The PDK used here is IHP SG13G2 with a modified .lib file: the timing, capacitance and power values were changed, while the .lef, .gds and wire RC files are unchanged. All results below are for the modified .lib, and differ from what the original PDK gives.

### src/rtl/cache_tag_ctrl.sv
// Tag/state controller for a 2-way set-associative cache: hit/miss lookup, LRU tracking,
// and the refill handshake to memory with a dirty-victim writeback flag.
module cache_tag_ctrl #(
  parameter int unsigned ADDR_WIDTH  = 32,
  parameter int unsigned TAG_BITS    = 22,
  parameter int unsigned INDEX_BITS  = 4,
  parameter int unsigned OFFSET_BITS = 6,
  parameter int unsigned N_WAYS      = 2
) (
  input  logic                  clk,
  input  logic                  rst_n,
  input  logic                  req_valid,
  output logic                  req_ready,
  input  logic [TAG_BITS-1:0]   req_tag,
  input  logic [INDEX_BITS-1:0] req_index,
  input  logic                  req_write,
  input  logic                  invalidate_all,
  output logic                  resp_valid,
  output logic                  resp_hit,
  output logic                  resp_way,
  output logic                  refill_req_valid,
  input  logic                  refill_req_ready,
  output logic [ADDR_WIDTH-1:0] refill_addr,
  output logic                  refill_wb,
  output logic [ADDR_WIDTH-1:0] refill_wb_addr,
  input  logic                  refill_done
);

  localparam int unsigned NumSets = 2 ** INDEX_BITS;

  if (N_WAYS != 2) begin : gen_ways_check
    $error("cache_tag_ctrl: only N_WAYS == 2 is supported");
  end

  typedef enum logic [2:0] {
    StIdle,
    StLookup,
    StMissReq,
    StMissWait,
    StResp
  } state_e;

  state_e state_q, state_d;

  // Per-set line state
  logic [TAG_BITS-1:0]           tag_q [NumSets];
  logic [TAG_BITS-1:0]           tag_d [NumSets];
  logic [TAG_BITS-1:0]           tag_w1_q [NumSets];
  logic [TAG_BITS-1:0]           tag_w1_d [NumSets];
  logic [NumSets-1:0][1:0]       valid_q, valid_d;
  logic [NumSets-1:0][1:0]       dirty_q, dirty_d;
  logic [NumSets-1:0]            lru_q, lru_d;

  // Captured request and registered outputs
  logic [TAG_BITS-1:0]           req_tag_q, req_tag_d;
  logic [INDEX_BITS-1:0]         req_index_q, req_index_d;
  logic                          req_write_q, req_write_d;
  logic                          victim_q, victim_d;
  logic                          resp_hit_q, resp_hit_d;
  logic                          resp_way_q, resp_way_d;
  logic [ADDR_WIDTH-1:0]         refill_addr_q, refill_addr_d;
  logic                          refill_wb_q, refill_wb_d;
  logic [ADDR_WIDTH-1:0]         refill_wb_addr_q, refill_wb_addr_d;

  logic [TAG_BITS-1:0]           set_tag0, set_tag1, victim_tag;
  logic                          hit0, hit1, hit, hit_way, victim;

  function automatic logic [ADDR_WIDTH-1:0] line_addr(input logic [TAG_BITS-1:0]   t,
                                                      input logic [INDEX_BITS-1:0] i);
    line_addr = ADDR_WIDTH'({t, i, {OFFSET_BITS{1'b0}}});
  endfunction

  // Lookup of the captured request against its set
  always_comb begin
    set_tag0   = tag_q[req_index_q];
    set_tag1   = tag_w1_q[req_index_q];
    hit0       = valid_q[req_index_q][0] && (set_tag0 == req_tag_q);
    hit1       = valid_q[req_index_q][1] && (set_tag1 == req_tag_q);
    hit        = hit0 || hit1;
    hit_way    = hit0 ? 1'b0 : 1'b1;
    if (!valid_q[req_index_q][0]) begin
      victim = 1'b0;
    end else if (!valid_q[req_index_q][1]) begin
      victim = 1'b1;
    end else begin
      victim = lru_q[req_index_q];
    end
    victim_tag = victim ? set_tag1 : set_tag0;
  end

  // FSM: state register
  always_ff @(posedge clk or negedge rst_n) begin
    if (!rst_n) begin
      state_q <= StIdle;
    end else begin
      state_q <= state_d;
    end
  end

  // FSM: next state
  always_comb begin
    state_d = state_q;
    unique case (state_q)
      StIdle: begin
        if (!invalidate_all && req_valid) state_d = StLookup;
      end
      StLookup:   state_d = hit ? StResp : StMissReq;
      StMissReq: begin
        if (refill_req_ready) state_d = StMissWait;
      end
      StMissWait: begin
        if (refill_done) state_d = StResp;
      end
      StResp:     state_d = StIdle;
      default:    state_d = StIdle;
    endcase
  end

  // FSM: outputs
  always_comb begin
    req_ready        = (state_q == StIdle) && !invalidate_all;
    resp_valid       = (state_q == StResp);
    refill_req_valid = (state_q == StMissReq);
    resp_hit         = resp_hit_q;
    resp_way         = resp_way_q;
    refill_addr      = refill_addr_q;
    refill_wb        = refill_wb_q;
    refill_wb_addr   = refill_wb_addr_q;
  end

  // Datapath next state
  always_comb begin
    tag_d            = tag_q;
    tag_w1_d         = tag_w1_q;
    valid_d          = valid_q;
    dirty_d          = dirty_q;
    lru_d            = lru_q;
    req_tag_d        = req_tag_q;
    req_index_d      = req_index_q;
    req_write_d      = req_write_q;
    victim_d         = victim_q;
    resp_hit_d       = resp_hit_q;
    resp_way_d       = resp_way_q;
    refill_addr_d    = refill_addr_q;
    refill_wb_d      = refill_wb_q;
    refill_wb_addr_d = refill_wb_addr_q;
    unique case (state_q)
      StIdle: begin
        if (invalidate_all) begin
          valid_d = '0;
          dirty_d = '0;
          lru_d   = '0;
        end else if (req_valid) begin
          req_tag_d   = req_tag;
          req_index_d = req_index;
          req_write_d = req_write;
        end
      end
      StLookup: begin
        if (hit) begin
          dirty_d[req_index_q][hit_way] = dirty_q[req_index_q][hit_way] | req_write_q;
          lru_d[req_index_q]            = ~hit_way;
          resp_hit_d                    = 1'b1;
          resp_way_d                    = hit_way;
        end else begin
          victim_d         = victim;
          refill_addr_d    = line_addr(req_tag_q, req_index_q);
          refill_wb_d      = valid_q[req_index_q][victim] && dirty_q[req_index_q][victim];
          refill_wb_addr_d = line_addr(victim_tag, req_index_q);
        end
      end
      StMissWait: begin
        if (refill_done) begin
          if (victim_q) begin
            tag_w1_d[req_index_q] = req_tag_q;
          end else begin
            tag_d[req_index_q] = req_tag_q;
          end
          valid_d[req_index_q][victim_q] = 1'b1;
          dirty_d[req_index_q][victim_q] = req_write_q;
          lru_d[req_index_q]             = ~victim_q;
          resp_hit_d                     = 1'b0;
          resp_way_d                     = victim_q;
        end
      end
      default: ;
    endcase
  end

  always_ff @(posedge clk or negedge rst_n) begin
    if (!rst_n) begin
      for (int s = 0; s < NumSets; s++) begin
        tag_q[s]    <= '0;
        tag_w1_q[s] <= '0;
      end
      valid_q          <= '0;
      dirty_q          <= '0;
      lru_q            <= '0;
      req_tag_q        <= '0;
      req_index_q      <= '0;
      req_write_q      <= 1'b0;
      victim_q         <= 1'b0;
      resp_hit_q       <= 1'b0;
      resp_way_q       <= 1'b0;
      refill_addr_q    <= '0;
      refill_wb_q      <= 1'b0;
      refill_wb_addr_q <= '0;
    end else begin
      tag_q            <= tag_d;
      tag_w1_q         <= tag_w1_d;
      valid_q          <= valid_d;
      dirty_q          <= dirty_d;
      lru_q            <= lru_d;
      req_tag_q        <= req_tag_d;
      req_index_q      <= req_index_d;
      req_write_q      <= req_write_d;
      victim_q         <= victim_d;
      resp_hit_q       <= resp_hit_d;
      resp_way_q       <= resp_way_d;
      refill_addr_q    <= refill_addr_d;
      refill_wb_q      <= refill_wb_d;
      refill_wb_addr_q <= refill_wb_addr_d;
    end
  end

endmodule
### config.mk
export PLATFORM = ihp-sg13g2
export DESIGN_NAME = cache_tag_ctrl
export DESIGN_NICKNAME = d
export VERILOG_FILES = /design/src/rtl/cache_tag_ctrl.sv
export SDC_FILE = /design/constraint.sdc
export NUM_CORES = 1
export LEC_CHECK = 0
export BUFFER_PORTS_ARGS = -buffer_cell sg13g2_buf_2
export CAP_MARGIN = 40
export CELL_PAD_IN_SITES_DETAIL_PLACEMENT = 1
export CELL_PAD_IN_SITES_GLOBAL_PLACEMENT = 2
export CORE_MARGIN = 18
export CORE_UTILIZATION = 42
export DETAILED_ROUTE_END_ITERATION = 16
export LIB_FILES = /design/modified/sg13g2_stdcell_typ_1p20V_25C.lib
export PLACE_DENSITY_LB_ADDON = 0.1
export SLEW_MARGIN = 20
export SYNTH_ARGS = -nofsm -noshare
export SYNTH_HDL_FRONTEND = slang
export SYNTH_SLANG_ARGS = --single-unit
export TNS_END_PERCENT = 1
### constraint.sdc
create_clock -name clk -period 1.9 [get_ports clk]
set_input_delay 0.095 -clock clk [delete_from_list [all_inputs] [get_ports clk]]
set_output_delay 0.095 -clock clk [all_outputs]
set_load 0.05 [all_outputs]
### ihp-sg13g2_excerpts/config.mk
# Some lines of ihp-sg13g2/config.mk
# A value set with ?= is a default, which the design's own settings replace.
export DONT_USE_CELLS += \
sg13g2_lgcp_1 \
sg13g2_sighold \
sg13g2_slgcp_1 \
sg13g2_dfrbp_2
export IO_PLACER_V ?= Metal2
export IO_PLACER_H ?= Metal3
export CORE_MARGIN ?= 17.5
export PLACE_DENSITY ?= 0.65
export MIN_ROUTING_LAYER    ?= Metal2
export MAX_ROUTING_LAYER    ?= Metal5
### ihp-sg13g2_excerpts/tech.lef
# Some lines of ihp-sg13g2/lef/sg13g2_tech.lef
LAYER Metal2
  TYPE ROUTING ;
  DIRECTION VERTICAL ;
  PITCH 0.48 ;
  WIDTH 0.20 ;
END Metal2
LAYER Metal3
  TYPE ROUTING ;
  DIRECTION HORIZONTAL ;
  PITCH 0.42 ;
  WIDTH 0.20 ;
END Metal3
LAYER Metal4
  TYPE ROUTING ;
  DIRECTION VERTICAL ;
  PITCH 0.48 ;
  WIDTH 0.20 ;
END Metal4
LAYER Metal5
  TYPE ROUTING ;
  DIRECTION HORIZONTAL ;
  PITCH 0.42 ;
  WIDTH 0.20 ;
END Metal5
# Some lines of ihp-sg13g2/lef/sg13g2_stdcell.lef
SITE CoreSite
  CLASS CORE ;
  SIZE 0.48 BY 3.78 ;
END CoreSite
### ihp-sg13g2_excerpts/setRC.tcl
# Some lines of ihp-sg13g2/setRC.tcl
# kohm/um and pF/um, for estimates until the routed wires are extracted.
set_layer_rc -layer Metal2 -resistance 2.53519E-03 -capacitance 1.69121E-04
set_layer_rc -layer Metal3 -resistance 1.54329E-03 -capacitance 1.82832E-04
set_layer_rc -layer Metal4 -resistance 6.31424E-04 -capacitance 1.66454E-04
set_layer_rc -layer Metal5 -resistance 6.84051E-04 -capacitance 8.57431E-05
set_wire_rc -signal -resistance 2.07259E-03 -capacitance 1.73072E-04
set_wire_rc -clock -resistance 2.48603E-03 -capacitance 1.44812E-04
### ihp-sg13g2_excerpts/modified/cells.lib
/* Modified .lib (not the original IHP SG13G2 values) */
/* Excerpt of the modified library that the flow read. It holds, for a selection of cell families,
   the type with the most instances after synthesis. Some cells of the worst setup path after layout
   are included. Delay tables are given for some arcs of that path, cut to the rows and columns near
   its slews and loads. Of an arc's conditions, only those that set its delay on the path are kept.
   The other tables are samples, cut to their first index points. Everything else is left out. */
/* /design/modified/sg13g2_stdcell_typ_1p20V_25C.lib (modified) */
library (sg13g2_stdcell_typ_1p20V_25C) {
  delay_model : table_lookup;
  capacitive_load_unit (1,pf);
  leakage_power_unit : "1pW";
  time_unit : "1ns";
  voltage_unit : "1V";
  nom_voltage : 1.2;
  power_lut_template (POWER_7x7ds1) {
    variable_1 : input_transition_time;
    variable_2 : total_output_net_capacitance;
  }
  lu_table_template (TIMING_DELAY_7x7ds1) {
    variable_1 : input_net_transition;
    variable_2 : total_output_net_capacitance;
  }
  power_lut_template (passive_POWER_7x1ds1) {
    variable_1 : input_transition_time;
  }
  cell (sg13g2_a21oi_1) {
    area : 9.072;
    cell_leakage_power : 115.622;
    pin (Y) {
      direction : "output";
      function : "!((A1*A2)+B1)";
    }
    pin (A1) {
      direction : "input";
      capacitance : 0.00280295;
    }
    pin (A2) {
      direction : "input";
      capacitance : 0.00283603;
    }
    pin (B1) {
      direction : "input";
      capacitance : 0.00267681;
    }
  }
  cell (sg13g2_a221oi_1) {
    area : 14.5152;
    pin (Y) {
      direction : "output";
      function : "!((A1*A2)+(B1*B2)+C1)";
      timing () {
        related_pin : "A2";
        timing_sense : negative_unate;
        timing_type : combinational;
        when : "(A1 * B1 * !B2 * !C1)";
        cell_rise (TIMING_DELAY_7x7ds1) {
          index_1 ("0.0186, 0.0966");
          index_2 ("0.0234, 0.039");
          values ( \
            "0.276903, 0.396293", \
            "0.304329, 0.423899" \
          );
        }
      }
    }
    pin (A1) {
      direction : "input";
      capacitance : 0.00275889;
    }
    pin (A2) {
      direction : "input";
      capacitance : 0.0027923;
    }
    pin (B1) {
      direction : "input";
      capacitance : 0.00271981;
    }
    pin (B2) {
      direction : "input";
      capacitance : 0.00280915;
    }
    pin (C1) {
      direction : "input";
      capacitance : 0.00265599;
    }
  }
  cell (sg13g2_and2_1) {
    area : 9.072;
    cell_leakage_power : 70.1811;
    pin (X) {
      direction : "output";
      function : "(A*B)";
      timing () {
        related_pin : "A";
        timing_sense : positive_unate;
        timing_type : combinational;
        cell_rise (TIMING_DELAY_7x7ds1) {
          index_1 ("0.0186, 0.0966");
          index_2 ("0.001, 0.0234");
          values ( \
            "0.0735902, 0.149941", \
            "0.109321, 0.186752" \
          );
        }
      }
    }
    pin (A) {
      direction : "input";
      capacitance : 0.00175437;
    }
    pin (B) {
      direction : "input";
      capacitance : 0.00174992;
    }
  }
  cell (sg13g2_buf_1) {
    area : 7.2576;
    cell_leakage_power : 57.3648;
    pin (X) {
      direction : "output";
      function : "A";
    }
    pin (A) {
      direction : "input";
      capacitance : 0.00165227;
    }
  }
  cell (sg13g2_buf_2) {
    area : 9.072;
    pin (X) {
      direction : "output";
      function : "A";
      timing () {
        related_pin : "A";
        timing_sense : positive_unate;
        timing_type : combinational;
        cell_rise (TIMING_DELAY_7x7ds1) {
          index_1 ("0.0186, 0.0966, 0.174, 0.3294, 0.6408");
          index_2 ("0.001, 0.0468, 0.078");
          values ( \
            "0.0431726, 0.0971755, 0.130875", \
            "0.0720015, 0.126837, 0.160499", \
            "0.0906544, 0.14663, 0.180344", \
            "0.11765, 0.176882, 0.210047", \
            "0.154721, 0.221567, 0.254383" \
          );
        }
      }
    }
    pin (A) {
      direction : "input";
      capacitance : 0.00191206;
    }
  }
  cell (sg13g2_dfrbpq_1) {
    area : 48.9888;
    cell_leakage_power : 530.937;
    pin (Q) {
      direction : "output";
      function : "IQ";
    }
    pin (CLK) {
      direction : "input";
      capacitance : 0.00207726;
      internal_power () {
        rise_power (passive_POWER_7x1ds1) {
          index_1 ("0.0186, 0.0966");
          values ( \
            "0.0134771, 0.0130058" \
          );
        }
      }
    }
    pin (D) {
      direction : "input";
      capacitance : 0.00106471;
    }
    pin (RESET_B) {
      direction : "input";
      capacitance : 0.00381499;
    }
    ff (IQ,IQN) {
      clear : "RESET_B'";
      clocked_on : "CLK";
      next_state : "D";
    }
  }
  cell (sg13g2_dfrbpq_2) {
    area : 50.8032;
    pin (Q) {
      direction : "output";
      function : "IQ";
      timing () {
        related_pin : "CLK";
        timing_sense : non_unate;
        timing_type : rising_edge;
        cell_rise (TIMING_DELAY_7x7ds1) {
          index_1 ("0.0186, 0.0966");
          index_2 ("0.001, 0.0468");
          values ( \
            "0.165804, 0.236853", \
            "0.202978, 0.274017" \
          );
        }
      }
    }
    pin (CLK) {
      direction : "input";
      capacitance : 0.00208429;
    }
    pin (D) {
      direction : "input";
      capacitance : 0.00106746;
    }
    pin (RESET_B) {
      direction : "input";
      capacitance : 0.00384804;
    }
    ff (IQ,IQN) {
      clear : "RESET_B'";
      clocked_on : "CLK";
      next_state : "D";
    }
  }
  cell (sg13g2_inv_1) {
    area : 5.4432;
    cell_leakage_power : 37.1719;
    pin (Y) {
      direction : "output";
      function : "!(A)";
      timing () {
        related_pin : "A";
        timing_sense : negative_unate;
        timing_type : combinational;
        cell_rise (TIMING_DELAY_7x7ds1) {
          index_1 ("0.0186, 0.0966");
          index_2 ("0.001, 0.0234");
          values ( \
            "0.0199478, 0.08235", \
            "0.0386384, 0.123558" \
          );
        }
      }
    }
    pin (A) {
      direction : "input";
      capacitance : 0.00192119;
    }
  }
  cell (sg13g2_mux2_1) {
    area : 18.144;
    cell_leakage_power : 120.706;
    pin (X) {
      direction : "output";
      function : "(!S*A0)+(S*A1)";
      internal_power () {
        related_pin : "S";
        rise_power (POWER_7x7ds1) {
          index_1 ("0.0186, 0.0966, 0.174");
          index_2 ("0.001, 0.0234");
          values ( \
            "0.0133429, 0.0139023", \
            "0.0132086, 0.0137397", \
            "0.0131627, 0.0135898" \
          );
        }
      }
    }
    pin (A0) {
      direction : "input";
      capacitance : 0.00180736;
    }
    pin (A1) {
      direction : "input";
      capacitance : 0.001875;
    }
    pin (S) {
      direction : "input";
      capacitance : 0.0032827;
    }
  }
  cell (sg13g2_mux2_2) {
    area : 19.9584;
    pin (X) {
      direction : "output";
      function : "(!S*A0)+(S*A1)";
      timing () {
        related_pin : "A1";
        timing_sense : positive_unate;
        timing_type : combinational;
        cell_fall (TIMING_DELAY_7x7ds1) {
          index_1 ("0.0186, 0.0966");
          index_2 ("0.001, 0.0468");
          values ( \
            "0.137003, 0.240564", \
            "0.175851, 0.27982" \
          );
        }
      }
    }
    pin (A0) {
      direction : "input";
      capacitance : 0.00180185;
    }
    pin (A1) {
      direction : "input";
      capacitance : 0.00186893;
    }
    pin (S) {
      direction : "input";
      capacitance : 0.00327742;
    }
  }
  cell (sg13g2_nand2_1) {
    area : 7.2576;
    cell_leakage_power : 41.4353;
    pin (Y) {
      direction : "output";
      function : "!(A*B)";
    }
    pin (A) {
      direction : "input";
      capacitance : 0.00193357;
    }
    pin (B) {
      direction : "input";
      capacitance : 0.00199534;
    }
  }
  cell (sg13g2_nand3_1) {
    area : 9.072;
    pin (Y) {
      direction : "output";
      function : "!(A*B*C)";
      timing () {
        related_pin : "A";
        timing_sense : negative_unate;
        timing_type : combinational;
        cell_fall (TIMING_DELAY_7x7ds1) {
          index_1 ("0.0186, 0.0966");
          index_2 ("0.001, 0.0234");
          values ( \
            "0.0566692, 0.232513", \
            "0.0895526, 0.280034" \
          );
        }
      }
    }
    pin (A) {
      direction : "input";
      capacitance : 0.00192945;
    }
    pin (B) {
      direction : "input";
      capacitance : 0.00201636;
    }
    pin (C) {
      direction : "input";
      capacitance : 0.00199604;
    }
  }
  cell (sg13g2_nor2_1) {
    area : 7.2576;
    cell_leakage_power : 79.6066;
    pin (Y) {
      direction : "output";
      function : "!(A+B)";
      timing () {
        related_pin : "A";
        timing_sense : negative_unate;
        timing_type : combinational;
        cell_rise (TIMING_DELAY_7x7ds1) {
          index_1 ("0.0186, 0.0966, 0.174");
          index_2 ("0.001, 0.0234, 0.039");
          values ( \
            "0.0398505, 0.164271, 0.249561", \
            "0.0623301, 0.193838, 0.279415", \
            "0.0745446, 0.219636, 0.306305" \
          );
        }
      }
    }
    pin (A) {
      direction : "input";
      capacitance : 0.00297987;
    }
    pin (B) {
      direction : "input";
      capacitance : 0.00286068;
    }
  }
  cell (sg13g2_o21ai_1) {
    area : 9.072;
    cell_leakage_power : 83.5824;
    pin (Y) {
      direction : "output";
      function : "!((A1+A2)*B1)";
      timing () {
        related_pin : "B1";
        timing_sense : negative_unate;
        timing_type : combinational;
        when : "(!A1 * A2)";
        cell_rise (TIMING_DELAY_7x7ds1) {
          index_1 ("0.0186, 0.0966");
          index_2 ("0.001, 0.0234");
          values ( \
            "0.0230659, 0.0913994", \
            "0.043993, 0.129585" \
          );
        }
      }
      internal_power () {
        related_pin : "B1";
        rise_power (POWER_7x7ds1) {
          index_1 ("0.0186, 0.0966");
          index_2 ("0.001, 0.0234");
          values ( \
            "0.0019678, 0.00256453", \
            "0.00178959, 0.00229028" \
          );
        }
      }
    }
    pin (A1) {
      direction : "input";
      capacitance : 0.00219151;
    }
    pin (A2) {
      direction : "input";
      capacitance : 0.00217139;
    }
    pin (B1) {
      direction : "input";
      capacitance : 0.00208626;
    }
  }
  cell (sg13g2_or3_1) {
    area : 12.7008;
    cell_leakage_power : 80.4692;
    pin (X) {
      direction : "output";
      function : "(A+B+C)";
      timing () {
        related_pin : "B";
        timing_sense : positive_unate;
        timing_type : combinational;
        cell_fall (TIMING_DELAY_7x7ds1) {
          index_1 ("0.0186, 0.0966, 0.174");
          index_2 ("0.001, 0.0234");
          values ( \
            "0.120421, 0.190908", \
            "0.146896, 0.217635", \
            "0.166539, 0.238766" \
          );
        }
      }
    }
    pin (A) {
      direction : "input";
      capacitance : 0.00176408;
    }
    pin (B) {
      direction : "input";
      capacitance : 0.00171879;
    }
    pin (C) {
      direction : "input";
      capacitance : 0.00163409;
    }
  }
  cell (sg13g2_tielo) {
    area : 7.2576;
    cell_leakage_power : 54.9556;
    pin (L_LO) {
      direction : "output";
      function : "0";
    }
  }
  cell (sg13g2_xnor2_1) {
    area : 14.5152;
    cell_leakage_power : 202.558;
    pin (Y) {
      direction : "output";
      function : "!(A^B)";
      timing () {
        related_pin : "B";
        timing_sense : non_unate;
        timing_type : combinational;
        cell_rise (TIMING_DELAY_7x7ds1) {
          index_1 ("0.0186, 0.0966");
          index_2 ("0.001, 0.0234");
          values ( \
            "0.063639, 0.243284", \
            "0.101843, 0.291901" \
          );
        }
      }
    }
    pin (A) {
      direction : "input";
      capacitance : 0.00477852;
    }
    pin (B) {
      direction : "input";
      capacitance : 0.00432506;
    }
  }
}
# results with the modified .lib
## The excerpt's cells in the synthesized netlist

Cells by type:

| cell | count | area of all instances (um2) |
|---|---|---|
| dfrbpq_1 | 866 | 42424.3 |
| mux2_1 | 738 | 13390.3 |
| o21ai_1 | 383 | 3474.6 |
| nand2_1 | 308 | 2235.3 |
| buf_1 | 254 | 1843.4 |
| nor2_1 | 107 | 776.6 |
| buf_2 | 92 | 834.6 |
| a21oi_1 | 90 | 816.5 |
| xnor2_1 | 50 | 725.8 |
| nand3_1 | 49 | 444.5 |
| inv_1 | 43 | 234.1 |
| and2_1 | 21 | 190.5 |
| a221oi_1 | 19 | 275.8 |
| or3_1 | 7 | 88.9 |
| mux2_2 | 4 | 79.8 |
| tielo | 1 | 7.3 |
| other types (23) | 455 | 11834.4 |
| all cells | 3487 | 79676.6 |

## Cell delays on the worst setup path of the routed design

Loads are pin plus wire capacitance. Wire resistance can move a delay away from a plain table lookup.

- Path kind: flip-flop to flip-flop
- Launch clock arrival: 0.2399 ns

Arcs:

| cell | timing arc | edge in and out | wire delay to the input (ns) | input slew (ns) | load capacitance (pF) | cell delay (ns) |
|---|---|---|---|---|---|---|
| dfrbpq_2 | CLK to Q | rise to rise | 0.0000 | 0.0176 | 0.0267 | 0.2049 |
| buf_4 | A to X | rise to rise | 0.0001 | 0.0648 | 0.0577 | 0.1086 |
| buf_4 | A to X | rise to rise | 0.0009 | 0.0561 | 0.0655 | 0.1091 |
| mux4_1 | S1 to X | rise to fall | 0.0012 | 0.0623 | 0.0109 | 0.1894 |
| mux2_2 | A1 to X | fall to fall | 0.0002 | 0.0720 | 0.0180 | 0.2019 |
| xnor2_1 | B to Y | fall to rise | 0.0005 | 0.0677 | 0.0111 | 0.1712 |
| buf_2 | A to X | rise to rise | 0.0002 | 0.1643 | 0.0137 | 0.1038 |
| nand3_1 | C to Y | rise to fall | 0.0003 | 0.0337 | 0.0045 | 0.1078 |
| or3_1 | B to X | fall to fall | 0.0000 | 0.0869 | 0.0064 | 0.1606 |
| buf_1 | A to X | fall to fall | 0.0001 | 0.0410 | 0.0036 | 0.0528 |
| a221oi_1 | A2 to Y | fall to rise | 0.0000 | 0.0169 | 0.0346 | 0.3617 |
| buf_2 | A to X | rise to rise | 0.0014 | 0.4185 | 0.0147 | 0.1465 |
| nand3_1 | A to Y | rise to fall | 0.0003 | 0.0418 | 0.0088 | 0.1295 |
| buf_1 | A to X | fall to fall | 0.0002 | 0.1240 | 0.0059 | 0.0809 |
| o21ai_1 | B1 to Y | fall to rise | 0.0001 | 0.0238 | 0.0214 | 0.0874 |
| buf_2 | A to X | rise to rise | 0.0007 | 0.2147 | 0.0218 | 0.1234 |
| buf_1 | A to X | rise to rise | 0.0003 | 0.0460 | 0.0041 | 0.0542 |
| o21ai_1 | A2 to Y | rise to fall | 0.0000 | 0.0210 | 0.0073 | 0.0587 |
| o21ai_1 | A2 to Y | fall to rise | 0.0001 | 0.0586 | 0.0016 | 0.0686 |

- Arrival time: 2.7675 ns
- Data required time: 2.0240 ns
- Path slack: -0.7434 ns

# results with the modified .lib
==> results.json <==
{
  "drtPass1Iterations": 4,
  "cp-end-kind": "register",
  "layout-drive-gt1-share_pct": 13.50,
  "yosysWarnings": 1,
  "tightest_slew_ns": 0.4185,
  "cp.required_ns": 2.02,
  "layout_min_cycle_time_ns": 2.643,
  "cellPowerDensity_nw_per_um2": 906.9,
  "hold_class": "in -> reg",
  "fin_crit_sh_pct": 139.1,
  "grt_max_degree": 17,
  "setup_viol": 102,
  "fin_hold_ws_ns": 0.08495,
  "drv_fanout": 1,
  "gp_congestion": 0.5050,
  "grt_use_total_pct": 12.46,
  "grt_overflow": 0,
  "insertion_delay_ns": 0.26,
  "ant_nets": 0,
  "skew_ns": 0.01607,
  "cp.arrival_ns": 2.77,
  "synthDistinctLibCells": 39,
  "die_w_um": 471.6,
  "dieArea_um2": 222400,
  "max_slew_margin_pct": 83.31,
  "crit_path_start_kind": "register",
  "critPathMaxFanout": 7,
  "multi_input_area_um2": 31820,
  "die_y_um": 471.6,
  "htree_levels": 4,
  "via_per_inst": 6.790,
  "start_util_pct": 42.52,
  "clockBufferDepth": 3,
  "synthCells": 3487,
  "netlist_area_um2": 79680,
  "status": "complete, but fails checks",
  "grt_pass1_wl_mm": 311.7,
  "slew_viol_final": 0,
  "port_buffers": 90,
  "clk_pin_slew_ns": 0.02,
  "final_cell_count_no_fill": 4875,
  "dp_cells": 4677,
  "seq_area_frac_synth_pct": 53.25,
  "antenna_found_initial": 2,
  "place_hpwl_mm": 173.6,
  "routed_wl_mm": 217.8,
  "cap_violations": 0,
  "drtIter0Drc": 1756,
  "worst_slack_ns": -0.7435,
  "violations": "max-fanout violations, negative setup slack",
  "grt_pass1_vias": 35770,
  "numCtsBuffers": 126,
  "core_area_um2": 187400,
  "fillers": 11560,
  "num_vias": 33100,
  "postSynthAreaPerCell_um2": 22.85,
  "hold_viol": 0,
  "num_rows": 114,
  "fin_nets": 4904,
  "boundaryPins": 103,
  "cts.root.buffer_cell": "buf_16",
  "cts.sinks": 866,
  "ir_drop_v": 0.01631,
  "ys_ff_latch": 866,
  "cts_tree": "done",
  "crit_type": "reg -> reg",
  "area_growth_pct": 18.35,
  "fmax_mhz": 378.3,
  "rsz0062_at_grt": "yes",
  "p_leak_nw": 5458,
  "taps": 0,
  "drc": 0,
  "seq_area_um2": 42430,
  "wl_per_cell_um": 44.67
}
## flip-flops by register name, indices dropped and copies added, names as in the netlist
register and flops:
valid_q 32, dirty_q 32, resp_hit 1, resp_way 1, victim_q 1, tag_q 352, state_q 3, tag_w1_q 352
lru_q 16, req_index_q 4, refill_wb_addr 26, req_write_q 1, req_tag_q 22, refill_addr 22, refill_wb 1
## worst max-delay path: stages, from the launching register on
cell	delay, ns
dfrbpq_2	0.20
buf_4	0.11
buf_4	0.11
mux4_1	0.19
mux2_2	0.20
xnor2_1	0.17
buf_2	0.10
nand3_1	0.11
or3_1	0.16
buf_1	0.05
a221oi_1	0.36
buf_2	0.15
nand3_1	0.13
buf_1	0.08
o21ai_1	0.09
buf_2	0.12
buf_1	0.05
o21ai_1	0.06
o21ai_1	0.07
## power breakdown
group	switching [mW]	internal [mW]
clock network	4.58	13.3
registers	1.53	37.4
logic	11.8	16.9
## kinds of logic (layout without fill, tap and decap cells)
group                  count (synthesis)  count (layout)  synth area share (%)
AO/OA/AOI/OAI                        523             523                 6.170
XOR/XNOR                              64              64                 1.166
buffers and inverters                480            1855                 6.889
flip-flops                           866             866                 53.25
multiplexers                         934             934                 26.09
other                                  1              14              0.009109
AND/OR/NAND/NOR                      619             619                 6.433
## path summary, 6_finish.rpt
check                                     from           end  slack (ns)  depth (start not counted)
worst max-delay path            req_index_q[1]    dirty_q[3]       -0.74                         18
worst min register to register       lru_q[13]     lru_q[13]        0.26                          2
min in group asynchronous                rst_n    tag_q[219]        0.22                          2
worst max register to register  req_index_q[1]    dirty_q[3]       -0.74                         18
max in group asynchronous                rst_n   dirty_q[31]        0.85                          6
worst min-delay path                req_tag[4]  req_tag_q[4]        0.08                          2
## cells in the mapped netlist, drive strengths merged
library cell / instances / area (µm²)
tielo: 1 / 7.258
nand4: 9 / 97.98
buf: 436 / 5244
nand3b: 2 / 25.40
nor4: 16 / 250.4
a21oi: 91 / 831.0
nand3: 49 / 444.5
nor2: 108 / 787.4
mux4: 192 / 7316
nor2b: 16 / 145.2
nand2b: 28 / 264.9
nand2: 309 / 2246
or4: 3 / 43.55
xnor2: 50 / 725.8
xor2: 14 / 203.2
o21ai: 383 / 3475
dfrbpq: 866 / 42420
or3: 7 / 88.91
and2: 21 / 190.5
inv: 44 / 244.9
a21o: 5 / 63.50
and4: 3 / 43.55
and3: 17 / 215.9
a221oi: 19 / 275.8
mux2: 742 / 13470
or2: 4 / 36.29
a22oi: 25 / 271.2
nor3: 27 / 244.9
## metrics by stage
step	setup WS, ns	TNS [ns]	utilization, %	area, µm²	total power [mW]
CTS	-0.6850	-58.52	50.15	93990	85.22
detailed placement	-0.9111	-81.57	46.45	87050	66.73
floorplan	-0.01603	-0.7955	-	79760	58.18
finish	-0.7435	-61.72	50.32	94300	85.52
global route	-0.8469	-74.82	50.31	94290	88.23
global placement	-0.8325	-75.49	46.45	87050	66.11
## cells in the final DEF (no fill, tap or decap), types with 14 or more instances in the layout
master and count:
a21oi_1 90, a221oi_1 19, a22oi_1 25, and2_1 19
and3_1 16, buf_1 1174, buf_16 135, buf_2 439
buf_4 27, buf_8 14, dfrbpq_1 863, dlygate4sd3_1 22
inv_1 42, mux2_1 728, mux2_2 14, mux4_1 192
nand2_1 303, nand2b_1 26, nand3_1 49, nor2_1 107
nor2b_1 16, nor3_1 25, o21ai_1 383, xnor2_1 50
xor2_1 14
## what timing repair did
item / CTS / global route
resized for setup: 73 / 56
pin swaps: 18 / 15
setup buffers: 36 / 12
endpoints found under the hold margin: 21 / 0
endpoints found under the setup margin: 102 / 217
hold buffers: 22 / 0
## layer usage
metal,global-route usage (%),vias up,routed length (µm)
Metal3,20.23,566,97750
Metal2,30.16,16460,115100
Metal1,-,16060,-
Metal4,0.3809,9,4835
Metal5,0,-,96
## area by class of cell
class / count / area share [%]
Tie cell: 12 / 0.09236
Multi-Input combinational cell: 2140 / 33.74
Sequential cell: 866 / 45.00
Clock buffer: 130 / 6.253
Timing Repair Buffer: 1681 / 14.65
Antenna cell: 2 / 0.01154
Inverter: 44 / 0.2617
(Power assumes the default switching activity.)
